$ cat src/rtl/reg_file_param.sv
// reg_file_param: DEPTH x DATA_W register file with one write port, two
// registered read ports, write-to-read bypass and a sequenced bulk clear.
// Optional build macro ZERO_REG_EN: entry 0 hard-wired to zero.
module reg_file_param #(
  parameter int unsigned DATA_W = 9,
  parameter int unsigned ADDR_W = 2,
  parameter int unsigned DEPTH  = 4
) (
  input  logic              clk,
  input  logic              rst,
  input  logic              clr_req,
  output logic              clr_busy,
  input  logic              wr_en,
  input  logic [ADDR_W-1:0] wr_addr,
  input  logic [DATA_W-1:0] wr_data,
  input  logic              rd0_en,
  input  logic [ADDR_W-1:0] rd0_addr,
  output logic [DATA_W-1:0] rd0_data,
  output logic              rd0_valid,
  input  logic              rd1_en,
  input  logic [ADDR_W-1:0] rd1_addr,
  output logic [DATA_W-1:0] rd1_data,
  output logic              rd1_valid
);

  localparam logic [ADDR_W-1:0] LAST_IDX = ADDR_W'(DEPTH - 1);
  localparam logic [ADDR_W:0]   DEPTH_EXT = (ADDR_W + 1)'(DEPTH);
`ifdef ZERO_REG_EN
  localparam bit ZERO_REG = 1'b1;
`else
  localparam bit ZERO_REG = 1'b0;
`endif

  typedef enum logic [0:0] {
    IDLE  = 1'b0,
    CLEAR = 1'b1
  } state_t;

  state_t            state;
  state_t            state_next;
  logic [ADDR_W-1:0] cnt;
  logic [ADDR_W-1:0] cnt_next;

  logic [DATA_W-1:0] mem [DEPTH];

  logic              wr_ok_c;
  logic              byp0_c;
  logic              byp1_c;
  logic [DATA_W-1:0] rd0_mem_c;
  logic [DATA_W-1:0] rd1_mem_c;

  // Clear-engine state and counter registers.
  always_ff @(posedge clk or posedge rst) begin
    if (rst) begin
      state    <= IDLE;
      cnt      <= '0;
      clr_busy <= 1'b0;
    end else begin
      state    <= state_next;
      cnt      <= cnt_next;
      clr_busy <= (state_next == CLEAR);
    end
  end

  // Clear-engine next state: walk cnt over every entry once, ignore clr_req while busy.
  always_comb begin
    state_next = state;
    cnt_next   = cnt;
    case (state)
      IDLE: begin
        if (clr_req) begin
          state_next = CLEAR;
          cnt_next   = '0;
        end
      end
      CLEAR: begin
        if (cnt == LAST_IDX) begin
          state_next = IDLE;
          cnt_next   = '0;
        end else begin
          cnt_next = cnt + ADDR_W'(1);
        end
      end
      default: begin
        state_next = IDLE;
        cnt_next   = '0;
      end
    endcase
  end

  // Write acceptance and per-port bypass detection.
  always_comb begin
    wr_ok_c = wr_en && !clr_busy && ({1'b0, wr_addr} < DEPTH_EXT);
    if (ZERO_REG && (wr_addr == '0)) begin
      wr_ok_c = 1'b0;
    end
    byp0_c = wr_ok_c && (rd0_addr == wr_addr);
    byp1_c = wr_ok_c && (rd1_addr == wr_addr);
  end

  // Array lookup for both read ports; unmapped addresses yield zero.
  always_comb begin
    rd0_mem_c = '0;
    rd1_mem_c = '0;
    for (int i = 0; i < int'(DEPTH); i++) begin
      if (rd0_addr == ADDR_W'(i)) begin
        rd0_mem_c = mem[i];
      end
      if (rd1_addr == ADDR_W'(i)) begin
        rd1_mem_c = mem[i];
      end
    end
  end

  // Storage array: clear engine owns the entry at cnt, otherwise accepted writes land.
  always_ff @(posedge clk or posedge rst) begin
    if (rst) begin
      for (int i = 0; i < int'(DEPTH); i++) begin
        mem[i] <= '0;
      end
    end else begin
      for (int i = 0; i < int'(DEPTH); i++) begin
        if (ZERO_REG && (i == 0)) begin
          mem[i] <= '0;
        end else if ((state == CLEAR) && (cnt == ADDR_W'(i))) begin
          mem[i] <= '0;
        end else if (wr_ok_c && (wr_addr == ADDR_W'(i))) begin
          mem[i] <= wr_data;
        end
      end
    end
  end

  // Registered read port 0: load on enable (bypass first), hold otherwise.
  always_ff @(posedge clk or posedge rst) begin
    if (rst) begin
      rd0_data  <= '0;
      rd0_valid <= 1'b0;
    end else begin
      rd0_valid <= rd0_en;
      if (rd0_en) begin
        rd0_data <= byp0_c ? wr_data : rd0_mem_c;
      end
    end
  end

  // Registered read port 1: load on enable (bypass first), hold otherwise.
  always_ff @(posedge clk or posedge rst) begin
    if (rst) begin
      rd1_data  <= '0;
      rd1_valid <= 1'b0;
    end else begin
      rd1_valid <= rd1_en;
      if (rd1_en) begin
        rd1_data <= byp1_c ? wr_data : rd1_mem_c;
      end
    end
  end

endmodule

$ cat config.mk
export PLATFORM = asap7
export DESIGN_NAME = reg_file_param
export DESIGN_NICKNAME = d
export VERILOG_FILES = /design/src/rtl/reg_file_param.sv
export SDC_FILE = /design/constraint.sdc
export NUM_CORES = 1
export LEC_CHECK = 0
export BUFFER_PORTS_ARGS = -buffer_cell BUFx2_ASAP7_75t_R
export CAP_MARGIN = 10
export CORE_UTILIZATION = 50
export CORNER = BC
export DETAILED_ROUTE_END_ITERATION = 6
export PLACE_DENSITY = 0.82
export SYNTH_ARGS = -nofsm -noshare
export SYNTH_HDL_FRONTEND = slang
export SYNTH_SLANG_ARGS = --single-unit
$ cat constraint.sdc
# times in ps, capacitances in fF
create_clock -name clk -period 232 [get_ports clk]
set_input_delay 11.6 -clock clk [delete_from_list [all_inputs] [get_ports clk]]
set_output_delay 11.6 -clock clk [all_outputs]
set_load 0.5 [all_outputs]
# ---- Word level (Yosys, flattened, before mapping)
# Index checks and enable logic that the tools add are counted.
dict set report totals {
  reg_bits 59
  in_bits 21
  output_inout_bits 21
  word_cells 71
}
dict set report classes {
  addsub 1
  n_eq_ne 15
  n_mux 24
  bitwise 1
  n_reduce_logical 20
}
# cell n
set ops {}
lappend ops {{9-bit 2-to-1 mux} 18}
lappend ops {{2-bit == test (second input constant)} 8}
lappend ops {{1-bit logical AND} 11}
lappend ops {{2-bit by 1-bit == test with 1-bit output (second input constant)} 4}
lappend ops {{2-bit logical NOT} 4}
lappend ops {{2-bit nonzero test} 4}
lappend ops {{2-bit == test} 2}
lappend ops {{2-bit 2-to-1 mux} 2}
lappend ops {{2-bit case mux with 2 select lines} 1}
lappend ops {{2-bit by 1-bit adder with 2-bit output (second input constant)} 1}
lappend ops {{1-bit 2-to-1 mux} 2}
lappend ops {{2-bit != test (second input constant)} 1}
lappend ops {{1-bit case mux with 2 select lines} 1}
lappend ops {{1-bit logical NOT} 1}
lappend ops {{1-bit inverter} 1}

# ---- Depth between registers and ports, before layout
# Gate-level depths: netlist (run 1).
dict set report logic_depth {
  word_depth 6
  ltp_mapped 6
  mapped_depth_nobuf 4
}

# ---- Worst setup path after synthesis (run 1)
# No wires, ideal clock.
dict set report synth_timing {
  kind {register -> register}
  startpoint {reg state (netlist name)}
  endpoint {reg rd0_data[1]}
  setup_time_ps 5.9
  t_arrival_ps 158.8
  t_required_ps 226.1
  slack_ps 67.2
  stages_incl_launch_ff 7
  path_buffers 2
  synth_period_minus_slack_ps 164.8
  cell_sequence {DFFASRHQNx1 -> BUFx2 -> NAND2x2 -> OR3x1 -> BUFx6f -> OR3x1 -> OA211x2}
}
# element line_no
set synth_lines {}
lappend synth_lines {{end signal: assignment} 142} ;# rd0_data <= byp0_c ? wr_data : rd0_mem_c;
lappend synth_lines {{end: declaration} 18} ;# output logic [DATA_W-1:0] rd0_data,

==> results of run 1 <==
## power by group through the flow
stage | sequential (W) | clock, W | combinational (W)
global route | 0.000529 | 0.000244 | 0.000453
floorplan | 0.000518 | 0 | 0.000343
global placement | 0.000531 | 0 | 0.000411
finish | 0.000524 | 0.000232 | 0.000432
detailed placement | 0.000534 | 0 | 0.000418
CTS | 0.000524 | 0.000233 | 0.000429
## area by class of cell
| class | instances | area (um2) |
|---|---|---|
| Clock buffer | 10 | 0.729 |
| Clock inverter | 6 | 0.496 |
| Fill cell | 501 | 34.6 |
| Inverter | 66 | 2.90 |
| Multi-Input combinational cell | 188 | 20.6 |
| Sequential cell | 59 | 22.4 |
| Tap cell | 70 | 2.04 |
| Tie cell | 59 | 2.58 |
| Timing Repair Buffer | 73 | 5.51 |
## per-layer routing
metal | share of wire (%) | global-route usage [%] | up-vias
M1 | - | - | 1361
M2 | 31 | 20.7 | 2036
M3 | 52 | 22.0 | 319
M4 | 13 | 2.84 | 45
M5 | 3.8 | 3.09 | 0
M6 | 0 | 0 | 0
M7 | 0 | 0 | -
## kinds of logic after synthesis
family | Yosys count | synth area share (%)
AOI/OAI and AO/OA | 94 | 24.2
and+or+nand+nor | 89 | 17.5
buffers and inverters | 83 | 9.56
xor gates and xnor gates | 5 | 1.69
DFF | 59 | 47.0
other | 1 | 0.0919
## registers in the layout (all words and copies together), names as in the netlist
register   count
rd1_data       9
rd0_data       9
state          1
cnt            2
mem           36
rd1_valid      1
rd0_valid      1
## cells in the mapped netlist
| cell type | instances |
|---|---|
| BUFx6f | 4 |
| OR3x1 | 23 |
| OA33x2 | 1 |
| BUFx2 | 9 |
| OA211x2 | 54 |
| XOR2x2 | 4 |
| AO22x1 | 36 |
| NAND2x1 | 36 |
| NAND2x2 | 1 |
| OA21x2 | 1 |
| INVx2 | 1 |
| XNOR2x2 | 1 |
| AND3x1 | 2 |
| DFFASRHQNx1 | 59 |
| OR4x1 | 18 |
| AND2x2 | 1 |
| TIEHIx1 | 1 |
| INVx1 | 65 |
| BUFx3 | 2 |
| NOR3x1 | 2 |
| AND4x1 | 4 |
| NOR2x1 | 2 |
| OAI21x1 | 2 |
| BUFx4f | 2 |
## critical path: stages, from the launching register on
cell and delay [ps]:
DFFASRHQNx1 73, NAND2x2 30, NOR3x1 35, OR4x1 34, OA211x2 27
## timing repair
action                     4_1_cts  5_1_grt
hold buffers                    26        1
hold endpoints to repair        59        2
setup buffers                    0        0
setup endpoints to repair        0        0
## stage by stage
step                      power [W]  utilization, %  std cells  hold WS (ps)  worst slack (ps)
final                       0.00119            62.3        531          2.17              27.3
after floorplan            0.000861               -        389          1.63              67.3
after global placement     0.000942            58.8        488          24.1              41.4
after detailed placement   0.000952            58.8        488          24.8              36.9
after CTS                   0.00119            62.2        530          1.87              32.2
after global routing        0.00123            62.3        531          1.40              27.0
## path summary, 6_finish.rpt
check                               startpoint                      end
max                            state$_DFF_PP0_  rd1_data[3]$_DFFE_PP0P_
min                                    clr_req       cnt[0]$_DFFE_PP0P_
max reg2reg                    state$_DFF_PP0_  rd1_data[3]$_DFFE_PP0P_
min reg2reg                mem[22]$_DFFE_PP0P_      mem[22]$_DFFE_PP0P_
max in group asynchronous                  rst       mem[3]$_DFFE_PP0P_
min in group asynchronous                  rst      rd1_valid$_DFF_PP0_
==> impl_results.md, run 1 <==
* Status: finished clean
* Worst R2R Path Depth at 4
* Share of cells above drive strength 1 at 33.2%
* DP HPWL at about 750 um
* Cell area after synthesis at roughly 48 um2
* Vias in the first global route at 3431
* Clock tree buffer depth at 2
* Resized Gates After CTS at 0
* Die area at around 140 um2
* Clk pwr share at 19.5%
* FF-to-FF setup slack at 27 ps
* Antenna cells at 0
* Synth Warn # at 1
* M2 wire length at 343 um
* Post-DR wirelength/cell at 2.09 um
* Register area share after synthesis at between 40% and 50%
* M3 wire len at 580 um
* Flops & latches, synth at 59
* Core area at 91.9 um2
* Worst Hold Class: primary input to flip-flop
* Static Leakage at 26.4 nW
* Via count at 3761
* Post-route cell area at 57.2 um2
* Max-Cap Viols at 0
* First-pass detailed-route iteration total at 2
* Syn Inst Count at about 330
* Pint at 0.000728 W
* Synth area leader: DFFASRHQNx1
* FP Rows at 35
* Placed Instance Area at between 50 and 60 um2
* Ports at 42
* Final hold violations at 0
* Sw Pwr at 0.000459 W
* Tightest Pin Transition at 142 ps
* Distinct cells, synth at 24
* TritonCTS buffer count at 9
* Switching portion of total power at 38.7%
* Nets at 477
* Pin count of the biggest net entering global routing at 60
* Wire length on M4 at 141 um
* CTS tree: built
* Area Overhead vs Synth at 20.3%
* Commonest cells after routing, fill and taps aside: BUFx2, INVx1, DFFASRHQNx1, TIEHIx1, OA211x2
* Setup crit start kind: flip-flop
* Worst vdd ir at 0.00477 V
* Buffers added on ports at between 40 and 50
* Arrival @ worst endpoint at 247 ps
* # DRC at 0
* Clock skew at 4.47 ps
* 1st-iter DRT viols at 114
* Grt total ovfl at 0
* Seq pwr share at 44.1%
* Synth top area cells: DFFASRHQNx1, OA211x2, AO22x1
* Die width at 11.8 um
* Initial core utilization at 51.8%
* Kind of critical path: flip-flop to flip-flop
* Setup repair after global routing missed its margin: no
* Antenna-violating nets left at 0
* Die Y at 11.8 um
* Fmax at 4880 MHz
* Worst setup EP type: flip-flop
* First-pass GRT wire length at ~1700 um
* Root Driver: BUFx2
* CP max FO at 10
* PD cells at around 21000 nW/um2
* Sum of negative setup slack at 0 ps
* Slew HR at a little under three fifths
* Vias/cell at ~7
* Tmin final at approximately 200 ps
* Clock insertion delay at the later pin of the skew report at 47 ps
* Total Wirelength at roughly 1100 um
* Final setup vio count at 0
* Period utilization at 88.2%
* Slew Viols, Final at 0
* Worst Path Required at ~270 ps
* GPL Wtd Cong at 0.555
* Hold path cells at 5
* Commonest non-fill, non-tap cell in the layout: BUFx2
* Synth top area share at 47.0%
* Combinational power share at 36.4%
* CTS H-tree depth at 3
* Syn avg cell area at approximately 0.14 um2
* Clock Pin Slew Worst Setup and Hold Paths at 25 ps
* Overall global routing resource usage at under 10%
* Sink Count at 59
No activity file was read; power rests on OpenSTA's default activity.
==> inputs of run 2 (changes only) <==
--- a/config.mk
+++ b/config.mk
@@ -10,7 +10,8 @@
 export CORE_UTILIZATION = 50
 export CORNER = BC
 export DETAILED_ROUTE_END_ITERATION = 6
-export PLACE_DENSITY = 0.82
+export PLACE_DENSITY = 0.84
+export RECOVER_POWER = 100
 export SYNTH_ARGS = -nofsm -noshare
 export SYNTH_HDL_FRONTEND = slang
 export SYNTH_SLANG_ARGS = --single-unit
==> constraint.sdc (replaced) <==
# times in ps, capacitances in fF
create_clock -name clk -period 170 [get_ports clk]
set_input_delay 8.5 -clock clk [delete_from_list [all_inputs] [get_ports clk]]
set_output_delay 8.5 -clock clk [all_outputs]
set_load 0.5 [all_outputs]
==> impl_results.md, run 2 (synthesis results as in run 1) <==
* Status: finished clean (unchanged)
* Antenna cells at 0 (unchanged)
* Die Y at 11.8 um (unchanged)
* Antenna-violating nets left at 0 (unchanged)
* Number of post-CTS setup repair buffers at 0 (unchanged)
* Top reg by flops: mem (unchanged)
* 1st-iter DRT viols at 84 (was 114)
* Nets at 484 (was 477)
* CP max stage cell: DFFASRHQNx1 (unchanged)
* Worst stage delay on the critical path at 52 ps (was 73 ps)
* Placed Instance Area at 54.6 um2 (was 54.0 um2)
* Slew Viols, Final at 0 (unchanged)
* Clock skew at 3.96 ps (was 4.47 ps)
* Final hold violations at 0 (unchanged)
* M3 GRT Util at 21.8% (was 22.0%)
* Worst Hold End: state$_DFF_PP0_ (was cnt[0]$_DFFE_PP0P_)
* # DRC at 0 (unchanged)
* Area Overhead vs Synth at 22.3% (was 20.3%)
* CTS H-tree depth at 3 (unchanged)
* Vias in the first global route at 3526 (was 3431)
* Worst vdd ir at 0.00681 V (was 0.00477 V)
* Initial core utilization at 51.8% (unchanged)
* Die width at 11.8 um (unchanged)
* Core area at 91.9 um2 (unchanged)
* Worst R2R Path Depth at 5 (was 4)
* TritonCTS buffer count at 9 (unchanged)
* Fmax at 6010 MHz (was 4880 MHz)
* Max-Cap Viols at 0 (unchanged)
* Worst Hold Class: primary input to flip-flop (unchanged)
* DP HPWL at 757 um (was 751 um)
* FP Rows at 35 (unchanged)
* Arrival @ worst endpoint at 206 ps (was 247 ps)
* Worst Path Required at 210 ps (was 274 ps)
* Clock tree buffer depth at 2 (unchanged)
* Worst-path cell chain: BUFx3 > INVx2 > AND3x1 > NOR2x1 > AO22x1 (was NAND2x2 > NOR3x1 > OR4x1 > OA211x2)
* CP max FO at 9 (was 10)
* Clock Pin Slew Worst Setup and Hold Paths at 23 ps (was 25 ps)
* Final setup vio count at 0 (unchanged)
* Global routing usage on M4 at 2.43% (was 2.84%)
* Sum of negative setup slack at 0 ps (unchanged)
* Fillers at 467 (was 501)
* Commonest non-fill, non-tap cell in the layout: BUFx2 (unchanged)
* First-pass detailed-route iteration total at 4 (was 2)
* Hold path cells at 4 (was 5)
* Buf+Inv Stages, Crit Path at 2 (was 0)
* Hold Slack at 3.06 ps (was 2.17 ps)
* Worst setup EP type: flip-flop (unchanged)
* Kind of critical path: flip-flop to flip-flop (unchanged)
* Root Driver: BUFx2 (unchanged)
* GPL Wtd Cong at 0.596 (was 0.555)
* Sink Count at 59 (unchanged)
* Static Leakage at 27.2 nW (was 26.4 nW)
* R2R Path Start: state$_DFF_PP0_ (unchanged)
* Grt peak-use layer: M3 (unchanged)
* Period utilization at 97.9% (was 88.2%)
* PD cells at 29300 nW/um2 (was 20700 nW/um2)
* Total Wirelength at 1120 um (was 1110 um)
* Biggest registers after layout: mem x36, rd0_data x9, rd1_data x9 (unchanged)
* Vias/cell at 7.03 (was 7.08)
* Resized Gates After CTS at 0 (unchanged)
* Pwr Total at 0.00171 W (was 0.00119 W)
* Grt total ovfl at 0 (unchanged)
* RR Endpoint: mem[18]$_DFFE_PP0P_ (was rd1_data[3]$_DFFE_PP0P_)
* Share of cells above drive strength 1 at 34.2% (was 33.2%)
* Tightest Pin Transition at 203 ps (was 142 ps)
* Post-route cell area at 58.2 um2 (was 57.2 um2)
* Grt M2 use at 21.2% (was 20.7%)
* Via count at 3780 (was 3761)
* Slew HR at 36.4% (was 55.5%)
* Top delay family on crit path: flip-flops (was simple AND/OR/NAND/NOR gates)
* Largest register FFs at 36 (unchanged)
* Tmin final at 166 ps (was 205 ps)
* Post-DR wirelength/cell at 2.08 um (was 2.09 um)
* Ports at 42 (unchanged)
* Clock insertion delay at the later pin of the skew report at 45 ps (was 47 ps)
* Pin count of the biggest net entering global routing at 60 (unchanged)
* Hold path startpoint: clr_req (unchanged)
* Die area at 138 um2 (unchanged)
* Setup repair after global routing missed its margin: no (unchanged)
* CTS tree: built (unchanged)
* Setup crit start kind: flip-flop (unchanged)
* Hold Buf Count CTS at 27 (was 26)
* FF-to-FF setup slack at 4 ps (was 27 ps)
* First-pass GRT wire length at 1750 um (was 1710 um)
* Buffers added on ports at 41 (unchanged)
* Overall global routing resource usage at 10.1% (was 9.99%)
* Commonest cells after routing, fill and taps aside: BUFx2, INVx1, DFFASRHQNx1, TIEHIx1, OA211x2 (unchanged)
==> run 2: cell count changes in the layout (fill, tap and decap cells not counted), sizes merged <==
cell	before	now
INV	72	69
BUF	83	93
==> run 2: worst max path at each step <==
| stage | end | cells after the start | startpoint |
|---|---|---|---|
| 6_report | mem[18]$_DFFE_PP0P_ | 5 | state$_DFF_PP0_ |
| 5_1_grt | mem[22]$_DFFE_PP0P_ | 5 | state$_DFF_PP0_ |
| 4_1_cts | mem[18]$_DFFE_PP0P_ | 5 | state$_DFF_PP0_ |
| 3_5_place_dp | rd1_data[3]$_DFFE_PP0P_ | 4 | state$_DFF_PP0_ |
| 3_3_place_gp | mem[35]$_DFFE_PP0P_ | 5 | state$_DFF_PP0_ |
| 2_1_floorplan | rd0_data[1]$_DFFE_PP0P_ | 6 | state$_DFF_PP0_ |
==> run 2: final cells by class <==
type / count / area (um2) / area share [%]
Timing Repair Buffer: 80 / 6.08 / 10.5
Sequential cell: 59 / 22.4 / 38.4
Inverter: 66 / 2.90 / 4.99
Tap cell: 70 / 2.04 / 3.51
Multi-Input combinational cell: 188 / 20.6 / 35.4
Clock buffer: 13 / 1.36 / 2.33
Tie cell: 59 / 2.58 / 4.44
Clock inverter: 3 / 0.233 / 0.401
==> run 2: worst register-to-register path, stage by stage (launching register included) <==
cell and delay [ps]:
DFFASRHQNx1 52, BUFx3 25, INVx2 15, AND3x1 21, NOR2x1 21, AO22x1 29
==> run 2: per-layer routing <==
metal  vias to the layer above  wire length, um  part of all wire, %
M1                        1375                -                    -
M2                        2021              329                   29
M3                         339              589                   53
M4                          45              144                   13
M5                           0               53                  4.7
M6                           0                0                    0
M7                           -                0                    0
==> run 2: where the power goes <==
part	internal [W]	switching (W)	leakage [nW]
registers	0.000604	0.000100	6.41
clock network	0.000185	0.000201	1.16
logic	0.000302	0.000314	19.6
total	0.00109	0.000615	27.2
==> run 2: through the flow <==
stage | std cells | utilization, % | worst slack, ps
detailed placement | 494 | 59.5 | 9.97
global route | 538 | 63.3 | 0.746
global placement | 494 | 59.5 | 13.4
CTS | 537 | 63.3 | 6.06
finish | 538 | 63.3 | 3.51
floorplan | 389 | - | 5.25
==> inputs of run 3 (changes only) <==
--- a/config.mk
+++ b/config.mk
@@ -10,8 +10,9 @@
 export CORE_UTILIZATION = 50
 export CORNER = BC
 export DETAILED_ROUTE_END_ITERATION = 6
-export PLACE_DENSITY = 0.84
+export PLACE_DENSITY = 0.82
 export RECOVER_POWER = 100
+export SETUP_SLACK_MARGIN = 50.0
 export SYNTH_ARGS = -nofsm -noshare
 export SYNTH_HDL_FRONTEND = slang
 export SYNTH_SLANG_ARGS = --single-unit
==> constraint.sdc (replaced) <==
# times in ps, capacitances in fF
create_clock -name clk -period 200 [get_ports clk]
set_input_delay 10 -clock clk [delete_from_list [all_inputs] [get_ports clk]]
set_output_delay 10 -clock clk [all_outputs]
set_load 0.5 [all_outputs]
==> impl_results.md, run 3 (synthesis results as in run 1) <==
* Worst Path Required at 242 ps (was 210 ps)
* FP Rows at 35 (unchanged)
* Global routing usage on M4 at 4.00% (was 2.43%)
* Via count at 3785 (was 3780)
* M3 GRT Util at 22.6% (was 21.8%)
* First-pass GRT wire length at 1780 um (was 1750 um)
* Grt peak-use layer: M3 (unchanged)
* Clock Pin Slew Worst Setup and Hold Paths at 25 ps (was 23 ps)
* FF+latch area at 22.4 um2 (unchanged)
* Worst Hold Class: primary input to flip-flop (unchanged)
* Wire length on M4 at 162 um (was 144 um)
* CTS H-tree depth at 3 (unchanged)
* # DRC at 0 (unchanged)
* Biggest registers after layout: mem x36, rd0_data x9, rd1_data x9 (unchanged)
* CTS tree: built (unchanged)
* Antenna cells at 0 (unchanged)
* Clock skew at 4.08 ps (was 3.96 ps)
* Slew HR at 32.9% (was 36.4%)
* Static Leakage at 29.1 nW (was 27.2 nW)
* Fmax at 5600 MHz (was 6010 MHz)
* Largest register FFs at 36 (unchanged)
* Pin count of the biggest net entering global routing at 60 (unchanged)
* Period utilization at 89.2% (was 97.9%)
* CP max FO at 9 (unchanged)
* Seq pwr share at 39.8% (was 41.3%)
* Final setup vio count at 0 (unchanged)
* Final hold violations at 0 (unchanged)
* Multi-input combinational cell area at 21.6 um2 (was 20.6 um2)
* Ports at 42 (unchanged)
* Kind of critical path: flip-flop to flip-flop (unchanged)
* TritonCTS buffer count at 9 (unchanged)
* Grt total ovfl at 0 (unchanged)
* Core area at 91.9 um2 (unchanged)
* Vias/cell at 7.00 (was 7.03)
* Top reg by flops: mem (unchanged)
* Sum of negative setup slack at 0 ps (unchanged)
* 1st-iter DRT viols at 93 (was 84)
* Initial core utilization at 51.8% (unchanged)
* Clock insertion delay at the later pin of the skew report at 46 ps (was 45 ps)
* PD cells at 25500 nW/um2 (was 29300 nW/um2)
* Combinational power share at 38.2% (was 36.1%)
* Grt M2 use at 20.9% (was 21.2%)
* Clock tree buffer depth at 2 (unchanged)
* Tmin final at 178 ps (was 166 ps)
* Fillers at 447 (was 467)
* Buffers added on ports at 41 (unchanged)
* Tightest Pin Transition at 215 ps (was 203 ps)
* M2 wire length at 344 um (was 329 um)
* Commonest non-fill, non-tap cell in the layout: BUFx2 (unchanged)
* Sink Count at 59 (unchanged)
* Total Wirelength at 1150 um (was 1120 um)
* Antenna-violating nets left at 0 (unchanged)
* Status: finished clean (unchanged)
* Core Util, Final at 64.6% (was 63.3%)
* Pwr Total at 0.00152 W (was 0.00171 W)
* Post-route cell area at 59.4 um2 (was 58.2 um2)
* Die Y at 11.8 um (unchanged)
* Switching portion of total power at 36.2% (was 36.1%)
* Commonest cells after routing, fill and taps aside: BUFx2, INVx1, DFFASRHQNx1, TIEHIx1, OA211x2 (unchanged)
* Setup crit start kind: flip-flop (unchanged)
* Slew Viols, Final at 0 (unchanged)
* Die area at 138 um2 (unchanged)
* Area Overhead vs Synth at 24.8% (was 22.3%)
* M3 wire len at 593 um (was 589 um)
* DP HPWL at 740 um (was 757 um)
* Pint at 0.000967 W (was 0.00109 W)
* Setup repair after global routing missed its margin: yes (was no)
* Die width at 11.8 um (unchanged)
* Placed Instance Area at 54.2 um2 (was 54.6 um2)
* Share of cells above drive strength 1 at 39.5% (was 34.2%)
* First-pass detailed-route iteration total at 4 (unchanged)
* Worst vdd ir at 0.00654 V (was 0.00681 V)
* Post-DR wirelength/cell at 2.12 um (was 2.08 um)
* Sw Pwr at 0.000548 W (was 0.000615 W)
* Max-Cap Viols at 0 (unchanged)
* Nets at 487 (was 484)
* Arrival @ worst endpoint at 220 ps (was 206 ps)
* Worst setup EP type: flip-flop (unchanged)
* Vias in the first global route at 3507 (was 3526)
* GPL Wtd Cong at 0.558 (was 0.596)
* Overall global routing resource usage at 10.5% (was 10.1%)
* Clk pwr share at 22.0% (was 22.6%)
* Root Driver: BUFx2 (unchanged)
==> run 3: layout make-up <==
class / count / share of cell area (%)
flip-flops and latches: 59 / 37.7
multi-input cells: 191 / 36.4
repair buffers: 80 / 10.6
inverters: 66 / 4.89
tie cells: 59 / 4.35
well taps: 70 / 3.44
clock buffers: 13 / 2.31
clock inverters: 3 / 0.368
==> run 3: timing repair <==
action                                 in CTS  in global routing
hold buffers                               26                  2
endpoints found under the hold margin      59                  8
pin swaps                                  19                  6
cloned                                      5                  0
setup endpoints to repair                  55                 55
resized for setup                          46                  8
setup buffers                               2                  0
==> run 3: worst paths after layout <==
kind                                      from                       to  slack [ps]  cells past startpoint
max                            state$_DFF_PP0_  rd1_data[3]$_DFFE_PP0P_          22                      4
max reg2reg                    state$_DFF_PP0_  rd1_data[3]$_DFFE_PP0P_          22                      4
min reg2reg                mem[27]$_DFFE_PP0P_      mem[27]$_DFFE_PP0P_          49                      2
min                                 wr_data[3]      mem[30]$_DFFE_PP0P_           6                      4
max in group asynchronous                  rst      mem[31]$_DFFE_PP0P_         124                      4
min in group asynchronous                  rst      rd0_valid$_DFF_PP0_          17                      4
==> run 3: routing by layer <==
metal | part of all wire, % | vias up
M1 | - | 1383
M2 | 30 | 2056
M3 | 52 | 307
M4 | 14 | 39
M5 | 3.9 | 0
M6 | 0 | 0
M7 | 0 | -
==> run 3: critical path: stages (launching register included) <==
cell	delay (ps)
DFFASRHQNx1	47
NAND2x1	29
NOR3x1	36
OR4x1	32
OA211x2	28
==> run 3: power groups by stage <==
stage               clock, W  sequential, W  combinational, W
floorplan                  0       0.000602          0.000402
global placement           0       0.000611          0.000485
detailed placement         0       0.000613          0.000492
CTS                 0.000333       0.000604          0.000586
global route        0.000347       0.000609          0.000603
finish              0.000333       0.000602          0.000579
==> run 3: metrics by stage <==
step	std cells	setup WS (ps)	hold slack, ps
CTS	539	33.2	0.154
global placement	490	35.9	21.2
floorplan	389	43.8	0.0282
detailed placement	490	31.2	20.9
finish	541	21.6	6.45
global route	541	18.6	6.38
